Note: the PDK is modified. The flow below ran on IHP SG13G2 with a modified .lib file, in which the cells' delays, pin capacitances and power were randomly rescaled. The results are therefore not those of the original IHP SG13G2. The other PDK files (.lef, .gds, wire RC) are unchanged.

<file path="src/rtl/mcycle_ctrl.sv">
// mcycle_ctrl: sequencer for the multi-cycle multiply/divide unit in Execute.
// Runs a WIDTH-iteration shift-add multiply or restoring divide on the
// operands captured at start, and stalls the pipeline while it works.
// Ports:
//   CLK, RESETn       clock, synchronous active-low reset
//   MCycleStartE      start request from the E pipeline register
//   MCycleOpE         00 smul, 01 umul, 10 sdiv, 11 udiv
//   Operand1/2        multiplicand/dividend, multiplier/divisor
//   Busy              combinational stall request (start cycle + COMPUTE)
//   Done              one-cycle pulse when Result1/Result2 are valid
//   Result1/2         product low/high word, or quotient/remainder
module mcycle_ctrl #(
    parameter int unsigned WIDTH = 32
) (
    input  logic             CLK,
    input  logic             RESETn,
    input  logic             MCycleStartE,
    input  logic [1:0]       MCycleOpE,
    input  logic [WIDTH-1:0] Operand1,
    input  logic [WIDTH-1:0] Operand2,
    output logic             Busy,
    output logic             Done,
    output logic [WIDTH-1:0] Result1,
    output logic [WIDTH-1:0] Result2
);

    localparam int unsigned CW = $clog2(WIDTH) + 1;
    localparam int unsigned AW = 2 * WIDTH;

    typedef enum logic [1:0] {S_IDLE, S_COMPUTE, S_DONE} state_t;

    state_t           state, state_n;
    logic [CW-1:0]    count;
    logic             op_div;
    logic             neg_q;      // product / quotient must be negated
    logic             neg_r;      // remainder takes the (negative) dividend sign
    logic [WIDTH-1:0] opnd;       // multiplicand for MUL, divisor for DIV
    logic [AW-1:0]    acc;        // {hi, lo} product or {rem, quot}

    logic             sgn_op;
    logic [WIDTH-1:0] abs1, abs2;
    logic [WIDTH:0]   mul_sum;
    logic [WIDTH:0]   rem_sh;
    logic [WIDTH:0]   diff;
    logic [AW-1:0]    acc_n;
    logic [AW-1:0]    prod_fix;
    logic [WIDTH-1:0] quot_fix, rem_fix;
    logic             last_iter;

    // Operand magnitudes; the most-negative value maps to itself as unsigned.
    always_comb begin
        sgn_op = ~MCycleOpE[0];
        abs1   = (sgn_op && Operand1[WIDTH-1]) ? WIDTH'(-Operand1) : Operand1;
        abs2   = (sgn_op && Operand2[WIDTH-1]) ? WIDTH'(-Operand2) : Operand2;
    end

    // One iteration of either algorithm, plus sign-corrected final values.
    always_comb begin
        mul_sum = {1'b0, acc[AW-1:WIDTH]} + {1'b0, opnd};
        // Shifted remainder needs a carry bit when the divisor has its MSB set.
        rem_sh  = acc[AW-1:WIDTH-1];
        diff    = rem_sh - {1'b0, opnd};
        acc_n   = '0;
        if (op_div) begin
            if (diff[WIDTH]) acc_n = {rem_sh[WIDTH-1:0], acc[WIDTH-2:0], 1'b0};
            else             acc_n = {diff[WIDTH-1:0], acc[WIDTH-2:0], 1'b1};
        end else begin
            if (acc[0]) acc_n = {mul_sum, acc[WIDTH-1:1]};
            else        acc_n = {1'b0, acc[AW-1:1]};
        end

        prod_fix = neg_q ? AW'(-acc_n) : acc_n;
        // Divide by zero leaves quotient magnitude all ones; force it so the
        // sign correction cannot flip it.
        if (opnd == '0)  quot_fix = '1;
        else if (neg_q)  quot_fix = WIDTH'(-acc_n[WIDTH-1:0]);
        else             quot_fix = acc_n[WIDTH-1:0];
        rem_fix = neg_r ? WIDTH'(-acc_n[AW-1:WIDTH]) : acc_n[AW-1:WIDTH];
    end

    assign last_iter = (count == CW'(WIDTH - 1));

    // State register.
    always_ff @(posedge CLK) begin
        if (!RESETn) state <= S_IDLE;
        else         state <= state_n;
    end

    // Next state and status outputs; DONE ignores a held start request.
    always_comb begin
        state_n = state;
        Busy    = 1'b0;
        Done    = 1'b0;
        case (state)
            S_IDLE: begin
                if (MCycleStartE) begin
                    Busy    = 1'b1;
                    state_n = S_COMPUTE;
                end
            end
            S_COMPUTE: begin
                Busy = 1'b1;
                if (last_iter) state_n = S_DONE;
            end
            S_DONE: begin
                Done    = 1'b1;
                state_n = S_IDLE;
            end
            default: state_n = S_IDLE;
        endcase
    end

    // Datapath: capture at start, iterate, register results on DONE entry.
    always_ff @(posedge CLK) begin
        if (!RESETn) begin
            count   <= '0;
            op_div  <= 1'b0;
            neg_q   <= 1'b0;
            neg_r   <= 1'b0;
            opnd    <= '0;
            acc     <= '0;
            Result1 <= '0;
            Result2 <= '0;
        end else begin
            case (state)
                S_IDLE: begin
                    if (MCycleStartE) begin
                        count  <= '0;
                        op_div <= MCycleOpE[1];
                        neg_q  <= sgn_op & (Operand1[WIDTH-1] ^ Operand2[WIDTH-1]);
                        neg_r  <= sgn_op & Operand1[WIDTH-1];
                        if (MCycleOpE[1]) begin
                            opnd <= abs2;
                            acc  <= {{WIDTH{1'b0}}, abs1};
                        end else begin
                            opnd <= abs1;
                            acc  <= {{WIDTH{1'b0}}, abs2};
                        end
                    end
                end
                S_COMPUTE: begin
                    acc   <= acc_n;
                    count <= count + CW'(1);
                    if (last_iter) begin
                        if (op_div) begin
                            Result1 <= quot_fix;
                            Result2 <= rem_fix;
                        end else begin
                            Result1 <= prod_fix[WIDTH-1:0];
                            Result2 <= prod_fix[AW-1:WIDTH];
                        end
                    end
                end
                default: ;
            endcase
        end
    end

endmodule
</file>
<file path="config.mk">
export PLATFORM = ihp-sg13g2
export DESIGN_NAME = mcycle_ctrl
export DESIGN_NICKNAME = d
export VERILOG_FILES = /design/src/rtl/mcycle_ctrl.sv
export SDC_FILE = /design/constraint.sdc
export NUM_CORES = 1
export LEC_CHECK = 0
export BUFFER_PORTS_ARGS = -buffer_cell sg13g2_buf_2
export CAP_MARGIN = 10
export CELL_PAD_IN_SITES_DETAIL_PLACEMENT = 1
export CELL_PAD_IN_SITES_GLOBAL_PLACEMENT = 1
export CORE_UTILIZATION = 39
export DETAILED_ROUTE_END_ITERATION = 7
export GPL_ROUTABILITY_DRIVEN = 0
export LIB_FILES = /design/modified/sg13g2_stdcell_typ_1p20V_25C.lib
export PLACE_DENSITY_LB_ADDON = 0.1
export SYNTH_ARGS = -nofsm -noshare
export SYNTH_HDL_FRONTEND = slang
export SYNTH_SLANG_ARGS = --single-unit
</file>
<file path="constraint.sdc">
create_clock -name CLK -period 5.1 [get_ports CLK]
set_input_delay 0 -clock CLK [delete_from_list [all_inputs] [get_ports CLK]]
set_output_delay 0 -clock CLK [all_outputs]
set_load 0.05 [all_outputs]
</file>
<file path="ihp-sg13g2_excerpts/config.mk">
# Some lines of ihp-sg13g2/config.mk
# The design's config.mk overrides what is set with ?=.
export DONT_USE_CELLS += \
sg13g2_lgcp_1 \
sg13g2_sighold \
sg13g2_slgcp_1 \
sg13g2_dfrbp_2
export IO_PLACER_V ?= Metal2
export IO_PLACER_H ?= Metal3
export CORE_MARGIN ?= 17.5
export PLACE_DENSITY ?= 0.65
export MIN_ROUTING_LAYER    ?= Metal2
export MAX_ROUTING_LAYER    ?= Metal5
</file>
<file path="ihp-sg13g2_excerpts/tech.lef">
# Some lines of ihp-sg13g2/lef/sg13g2_tech.lef
LAYER Metal1
  TYPE ROUTING ;
  DIRECTION HORIZONTAL ;
  PITCH 0.42 ;
  WIDTH 0.16 ;
END Metal1
LAYER Metal2
  TYPE ROUTING ;
  DIRECTION VERTICAL ;
  PITCH 0.48 ;
  WIDTH 0.20 ;
END Metal2
LAYER Metal3
  TYPE ROUTING ;
  DIRECTION HORIZONTAL ;
  PITCH 0.42 ;
  WIDTH 0.20 ;
END Metal3
LAYER Metal4
  TYPE ROUTING ;
  DIRECTION VERTICAL ;
  PITCH 0.48 ;
  WIDTH 0.20 ;
END Metal4
LAYER Metal5
  TYPE ROUTING ;
  DIRECTION HORIZONTAL ;
  PITCH 0.42 ;
  WIDTH 0.20 ;
END Metal5
# Some lines of ihp-sg13g2/lef/sg13g2_stdcell.lef
SITE CoreSite
  CLASS CORE ;
  SIZE 0.48 BY 3.78 ;
END CoreSite
</file>
<file path="ihp-sg13g2_excerpts/setRC.tcl">
# Some lines of ihp-sg13g2/setRC.tcl
# Resistance in kohm and capacitance in pF, per um of wire. Final timing uses extracted values instead.
set_layer_rc -layer Metal2 -resistance 2.53519E-03 -capacitance 1.69121E-04
set_layer_rc -layer Metal3 -resistance 1.54329E-03 -capacitance 1.82832E-04
set_layer_rc -layer Metal4 -resistance 6.31424E-04 -capacitance 1.66454E-04
set_layer_rc -layer Metal5 -resistance 6.84051E-04 -capacitance 8.57431E-05
set_wire_rc -signal -resistance 2.07259E-03 -capacitance 1.73072E-04
set_wire_rc -clock -resistance 2.48603E-03 -capacitance 1.44812E-04
</file>
<file path="ihp-sg13g2_excerpts/modified/cells.lib">
/* Modified .lib (not the original IHP SG13G2 values) */
/* Excerpt of the modified library that the flow read. It holds, for a selection of cell families,
   the type with the most total area after synthesis of the first run. It also covers part of the
   worst setup path after layout of the first run. Delay tables are given for some arcs of that
   path, cut to the rows and columns near its slews and loads. Where several tables fit an arc's
   edges, the slowest sets its delay; tables that set no delay on this path are left out. The other
   tables are samples, cut to their first index points. Other cells, attributes and tables are
   omitted. */
/* /design/modified/sg13g2_stdcell_typ_1p20V_25C.lib (modified) */
library (sg13g2_stdcell_typ_1p20V_25C) {
  delay_model : table_lookup;
  capacitive_load_unit (1,pf);
  leakage_power_unit : "1pW";
  time_unit : "1ns";
  voltage_unit : "1V";
  nom_voltage : 1.2;
  power_lut_template (POWER_7x7ds1) {
    variable_1 : input_transition_time;
    variable_2 : total_output_net_capacitance;
  }
  lu_table_template (TIMING_DELAY_7x7ds1) {
    variable_1 : input_net_transition;
    variable_2 : total_output_net_capacitance;
  }
  power_lut_template (passive_POWER_7x1ds1) {
    variable_1 : input_transition_time;
  }
  cell (sg13g2_a21oi_1) {
    area : 9.072;
    cell_leakage_power : 50.3699;
    pin (Y) {
      direction : "output";
      function : "!((A1*A2)+B1)";
      internal_power () {
        related_pin : "B1";
        rise_power (POWER_7x7ds1) {
          index_1 ("0.0186, 0.0966");
          index_2 ("0.001, 0.0234, 0.039");
          values ( \
            "0.0025355, 0.00304138, 0.00299471", \
            "0.00246829, 0.00276001, 0.00281431" \
          );
        }
      }
    }
    pin (A1) {
      direction : "input";
      capacitance : 0.00355643;
    }
    pin (A2) {
      direction : "input";
      capacitance : 0.0035984;
    }
    pin (B1) {
      direction : "input";
      capacitance : 0.00339638;
    }
  }
  cell (sg13g2_a221oi_1) {
    area : 14.5152;
    pin (Y) {
      direction : "output";
      function : "!((A1*A2)+(B1*B2)+C1)";
      timing () {
        related_pin : "A2";
        timing_sense : negative_unate;
        timing_type : combinational;
        when : "(A1 * B1 * !B2 * !C1)";
        cell_rise (TIMING_DELAY_7x7ds1) {
          index_1 ("0.0186, 0.0966, 0.174");
          index_2 ("0.001, 0.0234");
          values ( \
            "0.130483, 0.350107", \
            "0.163777, 0.384783", \
            "0.186395, 0.410544" \
          );
        }
      }
    }
    pin (A1) {
      direction : "input";
      capacitance : 0.00350053;
    }
    pin (A2) {
      direction : "input";
      capacitance : 0.00354291;
    }
    pin (B1) {
      direction : "input";
      capacitance : 0.00345095;
    }
    pin (B2) {
      direction : "input";
      capacitance : 0.0035643;
    }
    pin (C1) {
      direction : "input";
      capacitance : 0.00336996;
    }
  }
  cell (sg13g2_and2_1) {
    area : 9.072;
    cell_leakage_power : 103.208;
    pin (X) {
      direction : "output";
      function : "(A*B)";
    }
    pin (A) {
      direction : "input";
      capacitance : 0.00279682;
    }
    pin (B) {
      direction : "input";
      capacitance : 0.00278973;
    }
  }
  cell (sg13g2_and4_1) {
    area : 14.5152;
    pin (X) {
      direction : "output";
      function : "(A*B*C*D)";
      timing () {
        related_pin : "A";
        timing_sense : positive_unate;
        timing_type : combinational;
        cell_fall (TIMING_DELAY_7x7ds1) {
          index_1 ("0.174, 0.3294, 0.6408");
          index_2 ("0.001, 0.0234");
          values ( \
            "0.153745, 0.229562", \
            "0.194156, 0.27568", \
            "0.246445, 0.338381" \
          );
        }
      }
    }
    pin (A) {
      direction : "input";
      capacitance : 0.00260675;
    }
    pin (B) {
      direction : "input";
      capacitance : 0.00274537;
    }
    pin (C) {
      direction : "input";
      capacitance : 0.00274031;
    }
    pin (D) {
      direction : "input";
      capacitance : 0.00274907;
    }
  }
  cell (sg13g2_buf_1) {
    area : 7.2576;
    cell_leakage_power : 58.468;
    pin (X) {
      direction : "output";
      function : "A";
      timing () {
        related_pin : "A";
        timing_sense : positive_unate;
        timing_type : combinational;
        cell_fall (TIMING_DELAY_7x7ds1) {
          index_1 ("0.174, 0.3294, 0.6408");
          index_2 ("0.001, 0.0234");
          values ( \
            "0.0959331, 0.148752", \
            "0.12078, 0.177076", \
            "0.15349, 0.215918" \
          );
        }
      }
    }
    pin (A) {
      direction : "input";
      capacitance : 0.00237656;
    }
  }
  cell (sg13g2_dfrbpq_1) {
    area : 48.9888;
    cell_leakage_power : 393.097;
    pin (Q) {
      direction : "output";
      function : "IQ";
      timing () {
        related_pin : "CLK";
        timing_sense : non_unate;
        timing_type : rising_edge;
        cell_rise (TIMING_DELAY_7x7ds1) {
          index_1 ("0.0186, 0.0966");
          index_2 ("0.039, 0.0648");
          values ( \
            "0.4132, 0.525318", \
            "0.472889, 0.584448" \
          );
        }
      }
    }
    pin (CLK) {
      direction : "input";
      capacitance : 0.00243732;
      internal_power () {
        rise_power (passive_POWER_7x1ds1) {
          index_1 ("0.0186, 0.0966, 0.174");
          values ( \
            "0.0159074, 0.0153511, 0.0153891" \
          );
        }
      }
    }
    pin (D) {
      direction : "input";
      capacitance : 0.00124927;
    }
    pin (RESET_B) {
      direction : "input";
      capacitance : 0.00447626;
    }
    ff (IQ,IQN) {
      clear : "RESET_B'";
      clocked_on : "CLK";
      next_state : "D";
    }
  }
  cell (sg13g2_inv_1) {
    area : 5.4432;
    cell_leakage_power : 40.9521;
    pin (Y) {
      direction : "output";
      function : "!(A)";
      timing () {
        related_pin : "A";
        timing_sense : negative_unate;
        timing_type : combinational;
        cell_rise (TIMING_DELAY_7x7ds1) {
          index_1 ("0.0186, 0.0966, 0.174");
          index_2 ("0.001, 0.0234");
          values ( \
            "0.0304358, 0.125647", \
            "0.0589534, 0.188521", \
            "0.0731998, 0.238324" \
          );
        }
      }
    }
    pin (A) {
      direction : "input";
      capacitance : 0.00338359;
    }
  }
  cell (sg13g2_mux2_1) {
    area : 18.144;
    cell_leakage_power : 103.462;
    pin (X) {
      direction : "output";
      function : "(!S*A0)+(S*A1)";
      timing () {
        related_pin : "S";
        timing_sense : negative_unate;
        timing_type : combinational;
        when : "(A0 * !A1)";
        cell_fall (TIMING_DELAY_7x7ds1) {
          index_1 ("0.174, 0.3294");
          index_2 ("0.001, 0.0234");
          values ( \
            "0.206795, 0.277294", \
            "0.239447, 0.310046" \
          );
        }
      }
    }
    pin (A0) {
      direction : "input";
      capacitance : 0.00289177;
    }
    pin (A1) {
      direction : "input";
      capacitance : 0.00299999;
    }
    pin (S) {
      direction : "input";
      capacitance : 0.00525232;
    }
  }
  cell (sg13g2_nand2_1) {
    area : 7.2576;
    cell_leakage_power : 69.8712;
    pin (Y) {
      direction : "output";
      function : "!(A*B)";
    }
    pin (A) {
      direction : "input";
      capacitance : 0.00227988;
    }
    pin (B) {
      direction : "input";
      capacitance : 0.00235271;
    }
  }
  cell (sg13g2_nand4_1) {
    area : 10.8864;
    pin (Y) {
      direction : "output";
      function : "!(A*B*C*D)";
      timing () {
        related_pin : "D";
        timing_sense : negative_unate;
        timing_type : combinational;
        cell_fall (TIMING_DELAY_7x7ds1) {
          index_1 ("0.0186, 0.0966");
          index_2 ("0.001, 0.0234");
          values ( \
            "0.127753, 0.401771", \
            "0.167543, 0.446577" \
          );
        }
      }
    }
    pin (A) {
      direction : "input";
      capacitance : 0.00226811;
    }
    pin (B) {
      direction : "input";
      capacitance : 0.00237817;
    }
    pin (C) {
      direction : "input";
      capacitance : 0.00239297;
    }
    pin (D) {
      direction : "input";
      capacitance : 0.00236948;
    }
  }
  cell (sg13g2_nor2_1) {
    area : 7.2576;
    cell_leakage_power : 47.2664;
    pin (Y) {
      direction : "output";
      function : "!(A+B)";
      internal_power () {
        related_pin : "B";
        rise_power (POWER_7x7ds1) {
          index_1 ("0.0186, 0.0966");
          index_2 ("0.001, 0.0234");
          values ( \
            "0.00231879, 0.0027525", \
            "0.0022322, 0.00248956" \
          );
        }
      }
    }
    pin (A) {
      direction : "input";
      capacitance : 0.00337515;
    }
    pin (B) {
      direction : "input";
      capacitance : 0.00324016;
    }
  }
  cell (sg13g2_nor4_2) {
    area : 21.7728;
    pin (Y) {
      direction : "output";
      function : "!(A+B+C+D)";
      timing () {
        related_pin : "D";
        timing_sense : negative_unate;
        timing_type : combinational;
        cell_rise (TIMING_DELAY_7x7ds1) {
          index_1 ("0.0186, 0.0966");
          index_2 ("0.001, 0.0468");
          values ( \
            "0.0734738, 0.401099", \
            "0.102114, 0.431327" \
          );
        }
      }
    }
    pin (A) {
      direction : "input";
      capacitance : 0.00639236;
    }
    pin (B) {
      direction : "input";
      capacitance : 0.00634605;
    }
    pin (C) {
      direction : "input";
      capacitance : 0.00629599;
    }
    pin (D) {
      direction : "input";
      capacitance : 0.00614271;
    }
  }
  cell (sg13g2_o21ai_1) {
    area : 9.072;
    cell_leakage_power : 68.3856;
    pin (Y) {
      direction : "output";
      function : "!((A1+A2)*B1)";
      timing () {
        related_pin : "A1";
        timing_sense : negative_unate;
        timing_type : combinational;
        cell_rise (TIMING_DELAY_7x7ds1) {
          index_1 ("0.0186, 0.0966");
          index_2 ("0.001, 0.0234, 0.039");
          values ( \
            "0.0541416, 0.181138, 0.268097", \
            "0.0772321, 0.207386, 0.294574" \
          );
        }
      }
    }
    pin (A1) {
      direction : "input";
      capacitance : 0.00354013;
    }
    pin (A2) {
      direction : "input";
      capacitance : 0.00350763;
    }
    pin (B1) {
      direction : "input";
      capacitance : 0.00337011;
    }
  }
  cell (sg13g2_or2_1) {
    area : 9.072;
    cell_leakage_power : 81.5754;
    pin (X) {
      direction : "output";
      function : "(A+B)";
    }
    pin (A) {
      direction : "input";
      capacitance : 0.00239469;
    }
    pin (B) {
      direction : "input";
      capacitance : 0.00222821;
    }
  }
  cell (sg13g2_or4_1) {
    area : 14.5152;
    pin (X) {
      direction : "output";
      function : "(A+B+C+D)";
      timing () {
        related_pin : "D";
        timing_sense : positive_unate;
        timing_type : combinational;
        cell_rise (TIMING_DELAY_7x7ds1) {
          index_1 ("0.0966, 0.174");
          index_2 ("0.001, 0.0234");
          values ( \
            "0.139927, 0.239588", \
            "0.174536, 0.276291" \
          );
        }
      }
    }
    pin (A) {
      direction : "input";
      capacitance : 0.00251021;
    }
    pin (B) {
      direction : "input";
      capacitance : 0.00242224;
    }
    pin (C) {
      direction : "input";
      capacitance : 0.00239046;
    }
    pin (D) {
      direction : "input";
      capacitance : 0.00231082;
    }
  }
  cell (sg13g2_tiehi) {
    area : 7.2576;
    cell_leakage_power : 49.3562;
    pin (L_HI) {
      direction : "output";
      function : "1";
    }
  }
  cell (sg13g2_xnor2_1) {
    area : 14.5152;
    cell_leakage_power : 79.8545;
    pin (Y) {
      direction : "output";
      function : "!(A^B)";
      timing () {
        related_pin : "A";
        timing_sense : non_unate;
        timing_type : combinational;
        cell_rise (TIMING_DELAY_7x7ds1) {
          index_1 ("0.0186, 0.0966, 0.174");
          index_2 ("0.001, 0.0234, 0.039");
          values ( \
            "0.0739787, 0.253524, 0.375832", \
            "0.111435, 0.297273, 0.420075", \
            "0.134704, 0.335059, 0.458922" \
          );
        }
      }
    }
    pin (A) {
      direction : "input";
      capacitance : 0.00601532;
    }
    pin (B) {
      direction : "input";
      capacitance : 0.00544449;
    }
  }
}
</file>
# results with the modified .lib
The excerpt's cells in the synthesized netlist of the first run:

Instances and area
* dfrbpq_1: number 171, area of all instances 8377.1 um2
* nor2_1: number 309, area of all instances 2242.6 um2
* a21oi_1: number 237, area of all instances 2150.1 um2
* o21ai_1: number 220, area of all instances 1995.8 um2
* xnor2_1: number 129, area of all instances 1872.5 um2
* mux2_1: number 102, area of all instances 1850.7 um2
* buf_1: number 240, area of all instances 1741.8 um2
* nand2_1: number 194, area of all instances 1408.0 um2
* a221oi_1: number 41, area of all instances 595.1 um2
* and2_1: number 63, area of all instances 571.5 um2
* nand4_1: number 42, area of all instances 457.2 um2
* inv_1: number 79, area of all instances 430.0 um2
* or2_1: number 42, area of all instances 381.0 um2
* and4_1: number 23, area of all instances 333.8 um2
* or4_1: number 18, area of all instances 261.3 um2
* nor4_2: number 9, area of all instances 196.0 um2
* tiehi: number 1, area of all instances 7.3 um2
* other types (21): number 663, area of all instances 7286.1 um2
* total: number 2583, area of all instances 32157.9 um2

Worst setup path after layout of the first run, arc by arc:

With extracted wires. A load is pins plus wire; the timer also models wire resistance, so a delay can differ from the table's value at that load.

* path kind: register to register
* clock arrival at the launching flip-flop: 0.2813 ns

Arcs
* dfrbpq_1: arc CLK->Q, edges rise->rise, input wire delay 0.0000 ns, input slew 0.0198 ns, fanout 8, load capacitance 0.0460 pF, arc delay 0.4445 ns, output arrival 0.7258 ns
* nand2b_1: arc B->Y, edges rise->fall, input wire delay 0.0006 ns, input slew 0.2982 ns, fanout 4, load capacitance 0.0146 pF, arc delay 0.2783 ns, output arrival 1.0047 ns
* nand2_1: arc B->Y, edges fall->rise, input wire delay 0.0002 ns, input slew 0.2018 ns, fanout 2, load capacitance 0.0077 pF, arc delay 0.1567 ns, output arrival 1.1616 ns
* or4_1: arc D->X, edges rise->rise, input wire delay 0.0001 ns, input slew 0.1153 ns, fanout 1, load capacitance 0.0044 pF, arc delay 0.1632 ns, output arrival 1.3249 ns
* nand4_1: arc B->Y, edges rise->fall, input wire delay 0.0000 ns, input slew 0.0510 ns, fanout 4, load capacitance 0.0216 pF, arc delay 0.3817 ns, output arrival 1.7067 ns
* and4_1: arc A->X, edges fall->fall, input wire delay 0.0006 ns, input slew 0.4033 ns, fanout 1, load capacitance 0.0052 pF, arc delay 0.2223 ns, output arrival 1.9296 ns
* a221oi_1: arc A2->Y, edges fall->rise, input wire delay 0.0000 ns, input slew 0.0508 ns, fanout 3, load capacitance 0.0176 pF, arc delay 0.3074 ns, output arrival 2.2370 ns
* buf_1: arc A->X, edges rise->rise, input wire delay 0.0001 ns, input slew 0.3384 ns, fanout 5, load capacitance 0.0246 pF, arc delay 0.1884 ns, output arrival 2.4256 ns
* buf_1: arc A->X, edges rise->rise, input wire delay 0.0003 ns, input slew 0.0985 ns, fanout 7, load capacitance 0.0462 pF, arc delay 0.1938 ns, output arrival 2.6198 ns
* mux2_1: arc S->X, edges rise->fall, input wire delay 0.0006 ns, input slew 0.1756 ns, fanout 3, load capacitance 0.0172 pF, arc delay 0.2580 ns, output arrival 2.8783 ns
* a22oi_1: arc B2->Y, edges fall->rise, input wire delay 0.0001 ns, input slew 0.0842 ns, fanout 1, load capacitance 0.0055 pF, arc delay 0.1101 ns, output arrival 2.9885 ns
* nand4_1: arc C->Y, edges rise->fall, input wire delay 0.0001 ns, input slew 0.0984 ns, fanout 2, load capacitance 0.0259 pF, arc delay 0.4733 ns, output arrival 3.4619 ns
* buf_1: arc A->X, edges fall->fall, input wire delay 0.0011 ns, input slew 0.4732 ns, fanout 3, load capacitance 0.0181 pF, arc delay 0.1810 ns, output arrival 3.6440 ns
* nor4_2: arc D->Y, edges fall->rise, input wire delay 0.0001 ns, input slew 0.0672 ns, fanout 3, load capacitance 0.0249 pF, arc delay 0.2626 ns, output arrival 3.9066 ns
* a21o_2: arc A2->X, edges rise->rise, input wire delay 0.0005 ns, input slew 0.3168 ns, fanout 4, load capacitance 0.0266 pF, arc delay 0.2543 ns, output arrival 4.1615 ns
* nand4_1: arc D->Y, edges rise->fall, input wire delay 0.0003 ns, input slew 0.0827 ns, fanout 2, load capacitance 0.0081 pF, arc delay 0.2483 ns, output arrival 4.4101 ns
* nand3_1: arc C->Y, edges fall->rise, input wire delay 0.0001 ns, input slew 0.2136 ns, fanout 1, load capacitance 0.0040 pF, arc delay 0.1527 ns, output arrival 4.5628 ns
* nand3_1: arc C->Y, edges rise->fall, input wire delay 0.0000 ns, input slew 0.1100 ns, fanout 1, load capacitance 0.0044 pF, arc delay 0.1658 ns, output arrival 4.7286 ns
* and3_1: arc C->X, edges fall->fall, input wire delay 0.0000 ns, input slew 0.1302 ns, fanout 1, load capacitance 0.0017 pF, arc delay 0.1521 ns, output arrival 4.8807 ns

* data arrival time: 4.8807 ns
* data required time: 5.2045 ns
* setup slack: 0.3237 ns

# results with the modified .lib
==> results of run 1 <==
-- path summary, 6_finish.rpt --
path,start,to,slack [ps]
setup / recovery,acc[61],Result2[23],320
hold / removal,Operand2[31],neg_q,120
hold reg to reg,Result2[13],Result2[13],440
setup reg to reg,acc[61],Result2[23],320
-- power groups by stage --
stage	logic (mW)	registers, mW	clock network, mW
after global routing	1.11	2.76	1.84
after CTS	1.00	2.75	1.77
after detailed placement	0.996	2.77	0
after floorplan	0.743	2.74	0
final	1.01	2.75	1.75
after global placement	0.981	2.77	0
-- flip-flops by register name (all words and copies together) (netlist names) --
| register | count |
|---|---|
| acc | 64 |
| Result1 | 32 |
| Result2 | 32 |
| opnd | 32 |
| count | 6 |
| state | 2 |
| neg_q | 1 |
| neg_r | 1 |
| op_div | 1 |
-- placed cells by master, fill, tap and decap left out, types with 9 or more instances in the layout --
cell	synthesis	routed
buf_16	1	49
xnor2_1	129	129
and2_1	63	63
nand2_1	194	193
buf_2	60	149
nor4_1	28	28
nor4_2	9	9
nand3b_1	16	16
tiehi	1	171
buf_1	240	251
or2_1	42	42
nand2b_1	66	66
mux2_1	102	102
dfrbpq_1	171	171
nor2_1	309	308
and4_1	23	23
o21ai_1	220	220
nor2b_1	40	40
inv_1	79	79
or3_1	25	25
a22oi_1	61	61
nand3_1	84	84
xor2_1	72	72
or4_1	18	18
nand4_1	42	42
nor3_1	103	103
a221oi_1	41	41
a21oi_1	237	237
a21o_1	45	45
and3_1	25	25
-- kinds of logic (layout without fill, tap and decap cells) --
family                    count (synthesis)  count (layout)
xor gates and xnor gates                201             201
buffers and inverters                   410             535
other                                     1             171
DFF                                     171             171
AOI/OAI and AO/OA                       607             607
and+or+nand+nor                        1091            1091
muxes                                   102             102
-- worst register-to-register path: stages, from the launching register on --
cell and delay, ps:
dfrbpq_1 440, nand2b_1 280, nand2_1 160, or4_1 160, nand4_1 380, and4_1 220
a221oi_1 310, buf_1 190, buf_1 190, mux2_1 260, a22oi_1 110, nand4_1 470
buf_1 180, nor4_2 260, a21o_2 250, nand4_1 250, nand3_1 150, nand3_1 170
and3_1 150
-- repair_timing --
item / 4_1_cts / 5_1_grt
endpoints found under the hold margin: 6 / 0
gates resized for setup: 0 / 2
hold buffers: 3 / 0
setup buffers: 0 / 3
endpoints found under the setup margin: 0 / 12
-- through the flow --
stage	util, %	setup slack, ps
global placement	41.4	473
detailed placement	41.4	197
CTS	44.3	189
finish	44.4	324
floorplan	-	1480
global route	44.4	2.86
-- cell type report --
class | instances | area, sq um
fill | 6027 | 45200
multi-input combinational | 2001 | 20500
sequential | 171 | 8380
timing repair buffer | 393 | 3140
clock buffer | 60 | 2320
tie | 171 | 1240
inverter | 82 | 452
-- routing by layer --
layer	wire length, um	vias to the layer above	global-route usage, %	share of wire (%)
Metal1	-	9343	-	-
Metal2	51300	9179	31.0	52
Metal3	41900	587	18.8	43
Metal4	4860	13	0.681	5.0
Metal5	153	-	0	0.16
==> reports/results.tsv, run 1 <==
stage	metric	value	unit
finish	NumNets Final	2938	
pwr	internal power	4.27	mW
sta	RSZ-0062 raised after global routing	false	
cts	clock sink total	171	
synth	xor/xnor cell area share of the yosys netlist	9.07	%
global_route	Tot GR Track Use	12.3	%
pwr	Seq pwr share	49.9	%
synth	mux cell area share after synthesis	5.75	%
synth	post-synthesis instance total	2583	
sta	Fin Setup TNS	0	ps
finish	ANT cells	0	
sta	Worst slew margin	69.8	%
critical_path	worst-path fanout max	8	
synth	largest family of logic cells by synthesized area	simple AND/OR/NAND/NOR gates	
cts	H-Tree Level Count	5	
sta	max-fanout violation count	1	
pwr	Sw Share	22.6	%
sta	setup violators final	0	
pwr	Cell Pwr Density	153	nW/um^2
placement	number of port buffers	134	
synth	largest area contributor in the netlist	dfrbpq_1	
synth	post-synthesis register bit count	171	
floorplan	die area	104000	sq um
sta	Final Hold Fails	0	
cts	CTS Buf Count	49	
synth	Commonest cells post-synth	nor2_1, buf_1, a21oi_1	
route	DRC violations left	0	
sta	Fmax	209	MHz
synth	synth unique cells	38	
critical_path	Setup CP Type	reg2reg	
pwr	Power Total	5.52	mW
cts	CTS tree	built	
sta	final period utilization	93.7	%
synth	synthesized cell area	32200	sq um
finish	Layout Cells excl Fill	2878	
finish	area delta synth->final	12.1	%
synth	Seq/Total Area, Yosys	26.0	%
hold_path	worst hold-check path type	in2reg	
critical_path	CP arrival	4880	ps
job	number of max-cap violations	0	
floorplan	Die Y	322	um
route	Routed wire per std cell	34.1	um
synth	count leader, synth	nor2_1	
placement	hpwl dp	82.4	mm
global_route	largest net degree at the start of global routing	17	
route	drt pass-1 iters	5	
floorplan	Tap Cells	0	
placement	cell area after placement	33600	sq um
critical_path	crit-path leading delay family	simple AND/OR/NAND/NOR gates	
floorplan	Die W	322	um
route	Vias per Instance	6.64	
critical_path	critical path's slowest cell	nand4_1	
critical_path	crit path launch type	flop	
placement	post-placement cell count	2812	
pwr	Leakage Power	2200	nW
synth	Simple-Gate Fraction of Synth Area	30.2	%
cts	clk slew on worst S/H paths	20	ps
global_route	global route overflow	0	
floorplan	initial core utilization	39.6	%
floorplan	boundary pin count	135	
route	drt total wl	98.3	mm
pwr	VDD IR-drop max	0.00366	V
critical_path	critical path's largest stage delay	470	ps
pwr	Comb pwr share	18.3	%
floorplan	core area	81200	sq um
synth	share of the synthesized area in the top cell type	26.0	%
finish	Post-Layout Inst Area	36000	sq um
critical_path	Worst Path Buf+Inv	3	
global_route	vias in the first global route	19300	
status	failing checks	max-fanout violations	
finish	layout cell share with drive strength beyond 1	7.64	%
cts	clock insertion delay at the later pin of the skew report	290	ps
critical_path	number of stages on the worst setup path	18	
synth	Ys Warns	1	
sta	final hold slack	124	ps
critical_path	CP endpoint kind	flop	
synth	synth top area cells	dfrbpq_1, nor2_1, a21oi_1	
sta	Slew Limit Fails	0	
pwr	Clk pwr share	31.8	%
global_route	initial antenna violation count	1	
synth	post-synthesis compound-gate area fraction	18.7	%
synth	average cell area after synthesis	12.5	sq um
critical_path	Worst Path Required	5200	ps
synth	ys flop type	dfrbpq_1	
route	Iter 0 DRT Violations	1314	
critical_path	cells on worst reg2reg path	18	
floorplan	# rows	75	
sta	actual slew at the worst max-slew pin	757	ps
critical_path	crit path cell chain	nand2b_1, nand2_1, or4_1, nand4_1, and4_1, a221oi_1, buf_1, buf_1, mux2_1, a22oi_1, nand4_1, buf_1, nor4_2, a21o_2, nand4_1, nand3_1, nand3_1, and3_1	
global_route	first-pass GRT wire length	145	mm
sta	post-layout min period	4780	ps
cts	Clock Path Buffers	3	
route	Post-DRT Antenna Nets	0	
sta	clk_skew	20.7	ps
status	status	complete, but fails checks	
pwr	Psw	1.25	mW
cts	root buffer cell	buf_16	
route	vias	19100	
hold_path	Hold Crit Depth	5	
No activity file was read; power rests on OpenSTA's default activity.
==> inputs of run 2 (changes only) <==
- CTS_CLUSTER_SIZE: default -> 5
- clock period: 5.1 -> 4 ns (I/O delays scaled with it)
# results with the modified .lib
==> reports/results.tsv, run 2 (same netlist as run 1, synthesis figures left out) <==
stage	metric	value	unit
finish	Register Area	8390	sq um
route	vias	19900	
finish	ANT cells	0	
cts	clk slew on worst S/H paths	20	ps
route	DRC violations left	0	
sta	Worst slew margin	77.3	%
cts	clock insertion delay at the later pin of the skew report	280	ps
placement	post-placement cell count	2995	
finish	filler instances	6121	
sta	Slew Limit Fails	0	
sta	setup violators final	0	
placement	hpwl dp	86.0	mm
route	Post-DRT Antenna Nets	0	
sta	max-fanout violation count	1	
finish	multi-input logic area	20700	sq um
job	number of max-cap violations	0	
cts	Clock Path Buffers	3	
finish	layout cell share with drive strength beyond 1	10.1	%
global_route	Tot GR Track Use	12.8	%
floorplan	Tap Cells	0	
sta	actual slew at the worst max-slew pin	568	ps
finish	Post-Layout Inst Area	38100	sq um
critical_path	Critical Path Most Common Cell	buf_2	
status	failing checks	max-fanout violations	
finish	most common cell after layout, fill and taps aside	buf_1	
global_route	global route overflow	0	
cts	CTS tree	built	
global_route	vias in the first global route	20100	
finish	NumNets Final	3172	
pwr	VDD IR-drop max	0.00629	V
critical_path	critical path's largest stage delay	330	ps
global_route	largest net degree at the start of global routing	17	
cts	root buffer cell	buf_16	
global_route	initial antenna violation count	0	
sta	final period utilization	99.6	%
finish	commonest cells after routing, fill and taps aside	buf_1, nor2_1, a21oi_1	
pwr	Leakage Power	2050	nW
finish	Layout Cells excl Fill	3112	
sta	clk_skew	17.7	ps
floorplan	Die W	322	um
route	Iter 0 DRT Violations	1480	
route	drt total wl	103	mm
critical_path	crit-path leading delay family	compound AO/OA/AOI/OAI gates	
pwr	Power Total	7.18	mW
finish	Final Core Density	46.9	%
critical_path	CP arrival	4070	ps
placement	number of port buffers	134	
sta	post-layout min period	3980	ps
placement	cell area after placement	35000	sq um
status	status	complete, but fails checks	
floorplan	die area	104000	sq um
sta	Final Hold Fails	0	
critical_path	Worst Path Required	4080	ps
critical_path	crit path cell chain	nand2b_1, a221oi_1, buf_2, o21ai_1, buf_2, a21oi_2, o21ai_1, a221oi_1, buf_2, xnor2_1, buf_2, buf_1, o21ai_1, nand4_1, buf_2, nor3_2, and4_1, buf_8, nand4_1, buf_2, a221oi_1, xnor2_1, a21oi_1	
cts	clock sink total	171	
cts	H-Tree Level Count	5	
global_route	first-pass GRT wire length	151	mm
critical_path	crit path launch type	flop	
floorplan	Die Y	322	um
critical_path	Worst Path Buf+Inv	8	
critical_path	critical path's slowest cell	dfrbpq_1	
route	drt pass-1 iters	5	
floorplan	boundary pin count	135	
sta	final hold slack	28.3	ps
finish	max reg flops	64	
floorplan	initial core utilization	39.6	%
floorplan	core area	81200	sq um
cts	CTS Buf Count	49	
sta	RSZ-0062 raised after global routing	true	
route	Routed wire per std cell	33.0	um
hold_path	worst hold-check path type	in2reg	
pwr	Cell Pwr Density	189	nW/um^2
finish	Biggest register	acc	
route	Vias per Instance	6.40	
critical_path	Setup CP Type	reg2reg	
floorplan	# rows	75	
critical_path	worst-path fanout max	5	
finish	area delta synth->final	18.4	%
critical_path	CP endpoint kind	flop	
sta	Fmax	251	MHz
==> run 2: cell types whose count changed in the layout (fill, tap and decap cells not counted), sizes merged <==
cell | before | now
buf | 450 | 686
dlygate4sd3 | 3 | 1
==> run 2: per-layer routing <==
metal   wire length [um]  vias up  track usage [%]  part of all wire, %
Metal2             53500     9421             32.6                   52
Metal1                 -     9833                -                    -
Metal4              5690        7            0.784                  5.5
Metal3             43300      653             19.2                   42
Metal5                63        -                0                0.061
==> run 2: worst min-delay path, delay by kind of cell <==
family / cells / cell delay [ps]
buffers and inverters: 1 / 90
AO/OA/AOI/OAI: 1 / 90
AND/OR/NAND/NOR: 1 / 50
==> run 2: layout make-up <==
class | instances | area share [%]
tie cells | 171 | 3.26
repair buffers | 627 | 13.1
multi-input cells | 2001 | 54.3
flip-flops and latches | 171 | 22.0
inverters | 82 | 1.19
clock buffers | 60 | 6.10
==> run 2: repair_timing <==
| action | in CTS | in global routing |
|---|---|---|
| setup buffers | 12 | 45 |
| pin swaps | 16 | 59 |
| hold buffers | 1 | 0 |
| setup endpoints to repair | 14 | 31 |
| endpoints found under the hold margin | 1 | 0 |
| resized for setup | 20 | 62 |
==> run 2: final timing paths <==
kind | end | slack, ps | depth (start not counted) | start
max reg2reg | Result2[31] | 20 | 23 | acc[32]
min | opnd[0] | 30 | 3 | MCycleStartE
max | Result2[31] | 20 | 23 | acc[32]
min reg2reg | Result1[14] | 440 | 2 | Result1[14]
==> run 2: report_power, final <==
part           internal (mW)  switching (mW)  total [mW]
Combinational          0.549           0.894        1.44
Clock                   1.52           0.725        2.24
Sequential              3.46          0.0390        3.49
==> run 2: stage by stage <==
stage / worst slack, ps / TNS [ps]
6_report: 15.3 / 0
5_1_grt: -120 / -740
4_1_cts: -36.1 / -36.1
3_5_place_dp: -428 / -1570
3_3_place_gp: -388 / -1440
2_1_floorplan: 379 / 0
==> inputs of run 3 (changes only) <==
- clock period: 4 -> 4.2 ns (I/O delays scaled with it)
# results with the modified .lib
==> reports/results.tsv, run 3 (same netlist as run 1, synthesis figures left out) <==
stage	metric	value	unit
cts	clk slew on worst S/H paths	20	ps
cts	H-Tree Level Count	5	
sta	Fmax	243	MHz
cts	CTS Buf Count	49	
floorplan	initial core utilization	39.6	%
placement	pre-CTS setup slack	-141	ps
finish	area delta synth->final	15.8	%
finish	NumNets Final	3090	
route	DRC violations left	0	
global_route	gr busiest metal	Metal2	
global_route	initial antenna violation count	0	
job	number of max-cap violations	0	
finish	Biggest register	acc	
global_route	Tot GR Track Use	12.7	%
sta	Setup WS post-layout	85.0	ps
finish	multi-input logic area	20600	sq um
route	Post-DRT Antenna Nets	0	
finish	max reg flops	64	
floorplan	Die Y	322	um
route	Iter 0 DRT Violations	1324	
global_route	global route overflow	0	
pwr	Sw Share	22.8	%
cts	clock sink total	171	
pwr	Psw	1.54	mW
sta	actual slew at the worst max-slew pin	552	ps
finish	layout cell share with drive strength beyond 1	8.48	%
cts	clock insertion delay at the later pin of the skew report	290	ps
critical_path	Worst Path Required	4280	ps
sta	Worst slew margin	78.0	%
status	failing checks	max-fanout violations	
route	Metal4 Wirelength	4.88	mm
route	WL Metal2	53.5	mm
pwr	Clk pwr share	31.4	%
finish	Register Area	8380	sq um
critical_path	worst-path fanout max	8	
floorplan	Die W	322	um
global_route	largest net degree at the start of global routing	17	
pwr	Power Total	6.77	mW
critical_path	CP endpoint kind	flop	
route	drt total wl	101	mm
cts	root buffer cell	buf_16	
global_route	Metal2 GRT Util	31.8	%
placement	number of port buffers	134	
pwr	Comb pwr share	19.5	%
cts	CTS tree	built	
sta	post-layout min period	4110	ps
status	status	complete, but fails checks	
pwr	Seq pwr share	49.2	%
global_route	Metal3 Use GR	19.2	%
finish	commonest cells after routing, fill and taps aside	buf_1, nor2_1, a21oi_1	
critical_path	CP arrival	4190	ps
sta	Final Hold Fails	0	
route	drt pass-1 iters	4	
sta	max-fanout violation count	1	
cts	Clock Path Buffers	3	
floorplan	Tap Cells	0	
floorplan	core area	81200	sq um
finish	filler instances	6095	
sta	Slew Limit Fails	0	
pwr	Cell Pwr Density	182	nW/um^2
sta	final hold slack	38.0	ps
route	Routed wire per std cell	33.3	um
finish	Final Core Density	45.9	%
finish	most common cell after layout, fill and taps aside	buf_1	
critical_path	reg2reg setup slack	90	ps
sta	setup violators final	0	
finish	ANT cells	0	
finish	Layout Cells excl Fill	3030	
global_route	vias in the first global route	20000	
route	vias	19600	
placement	post-placement cell count	2938	
critical_path	Setup CP Type	reg2reg	
pwr	internal power	5.22	mW
pwr	VDD IR-drop max	0.00444	V
hold_path	worst hold-check path type	in2reg	
route	Vias per Instance	6.46	
floorplan	die area	104000	sq um
critical_path	crit path launch type	flop	
global_route	Metal4 usage	0.911	%
sta	clk_skew	31.8	ps
pwr	Leakage Power	2100	nW
route	Metal3 wire len	42.6	mm
sta	final period utilization	98.0	%
global_route	first-pass GRT wire length	149	mm
placement	hpwl dp	85.3	mm
floorplan	boundary pin count	135	
floorplan	# rows	75	
==> run 3: cell count changes in the layout (fill, tap and decap cells not counted), moves of 4 or more <==
| cell | delta |
|---|---|
| a21o_1 | +4 |
| a21o_2 | -4 |
| buf_1 | -52 |
| buf_2 | -21 |
| buf_4 | -8 |
| nand2_1 | +5 |
| nand2_2 | -5 |
==> run 3: layer usage <==
metal,vias up,share of wire (%)
Metal5,-,0
Metal2,9380,53
Metal3,539,42
Metal4,0,4.8
Metal1,9660,-
==> run 3: layout make-up <==
cell class / count / share of cell area (%)
multi-input cells: 2001 / 55.2
flip-flops and latches: 171 / 22.5
repair buffers: 545 / 11.5
clock buffers: 60 / 6.23
tie cells: 171 / 3.33
inverters: 82 / 1.21
==> run 3: final timing paths <==
kind	endpoint	cells past startpoint	start
setup / recovery	Result2[20]	23	acc[41]
hold / removal	opnd[0]	3	MCycleStartE
setup reg to reg	Result2[20]	23	acc[41]
hold reg to reg	Result2[13]	2	Result2[13]
==> run 3: what timing repair did <==
| action | CTS | global route |
|---|---|---|
| setup buffers | 4 | 27 |
| hold buffers | 1 | 0 |
| hold endpoints to repair | 1 | 0 |
| endpoints found under the setup margin | 12 | 32 |
| resized for setup | 2 | 22 |
| pin swaps | 2 | 25 |
==> run 3: worst max-delay path, stage by stage, from the launching register on <==
cell	delay (ps)
dfrbpq_1	380
xnor2_1	210
nand4_1	220
buf_2	130
a21o_1	140
a21oi_2	130
o21ai_1	100
a221oi_1	200
buf_2	130
buf_2	130
buf_2	140
mux2_1	230
a22oi_1	130
nand4_1	260
buf_1	180
nor2_1	120
buf_1	150
nand4_1	240
buf_1	130
buf_1	70
o21ai_1	120
nand2_1	120
nand3_1	120
nand3_1	120
==> run 3: power by group through the flow <==
stage / clock [mW] / sequential, mW / combinational (mW)
global route: 2.23 / 3.33 / 1.44
detailed placement: 0 / 3.35 / 1.27
finish: 2.12 / 3.33 / 1.32
global placement: 0 / 3.35 / 1.25
CTS: 2.14 / 3.33 / 1.28
floorplan: 0 / 3.32 / 0.902
==> run 3: through the flow <==
| stage | setup TNS [ps] | cell area [sq um] |
|---|---|---|
| after CTS | -5.77 | 37000 |
| after floorplan | 0 | 33400 |
| after global routing | -125 | 37300 |
| after detailed placement | -775 | 34600 |
| final | 0 | 37300 |
| after global placement | -284 | 34600 |
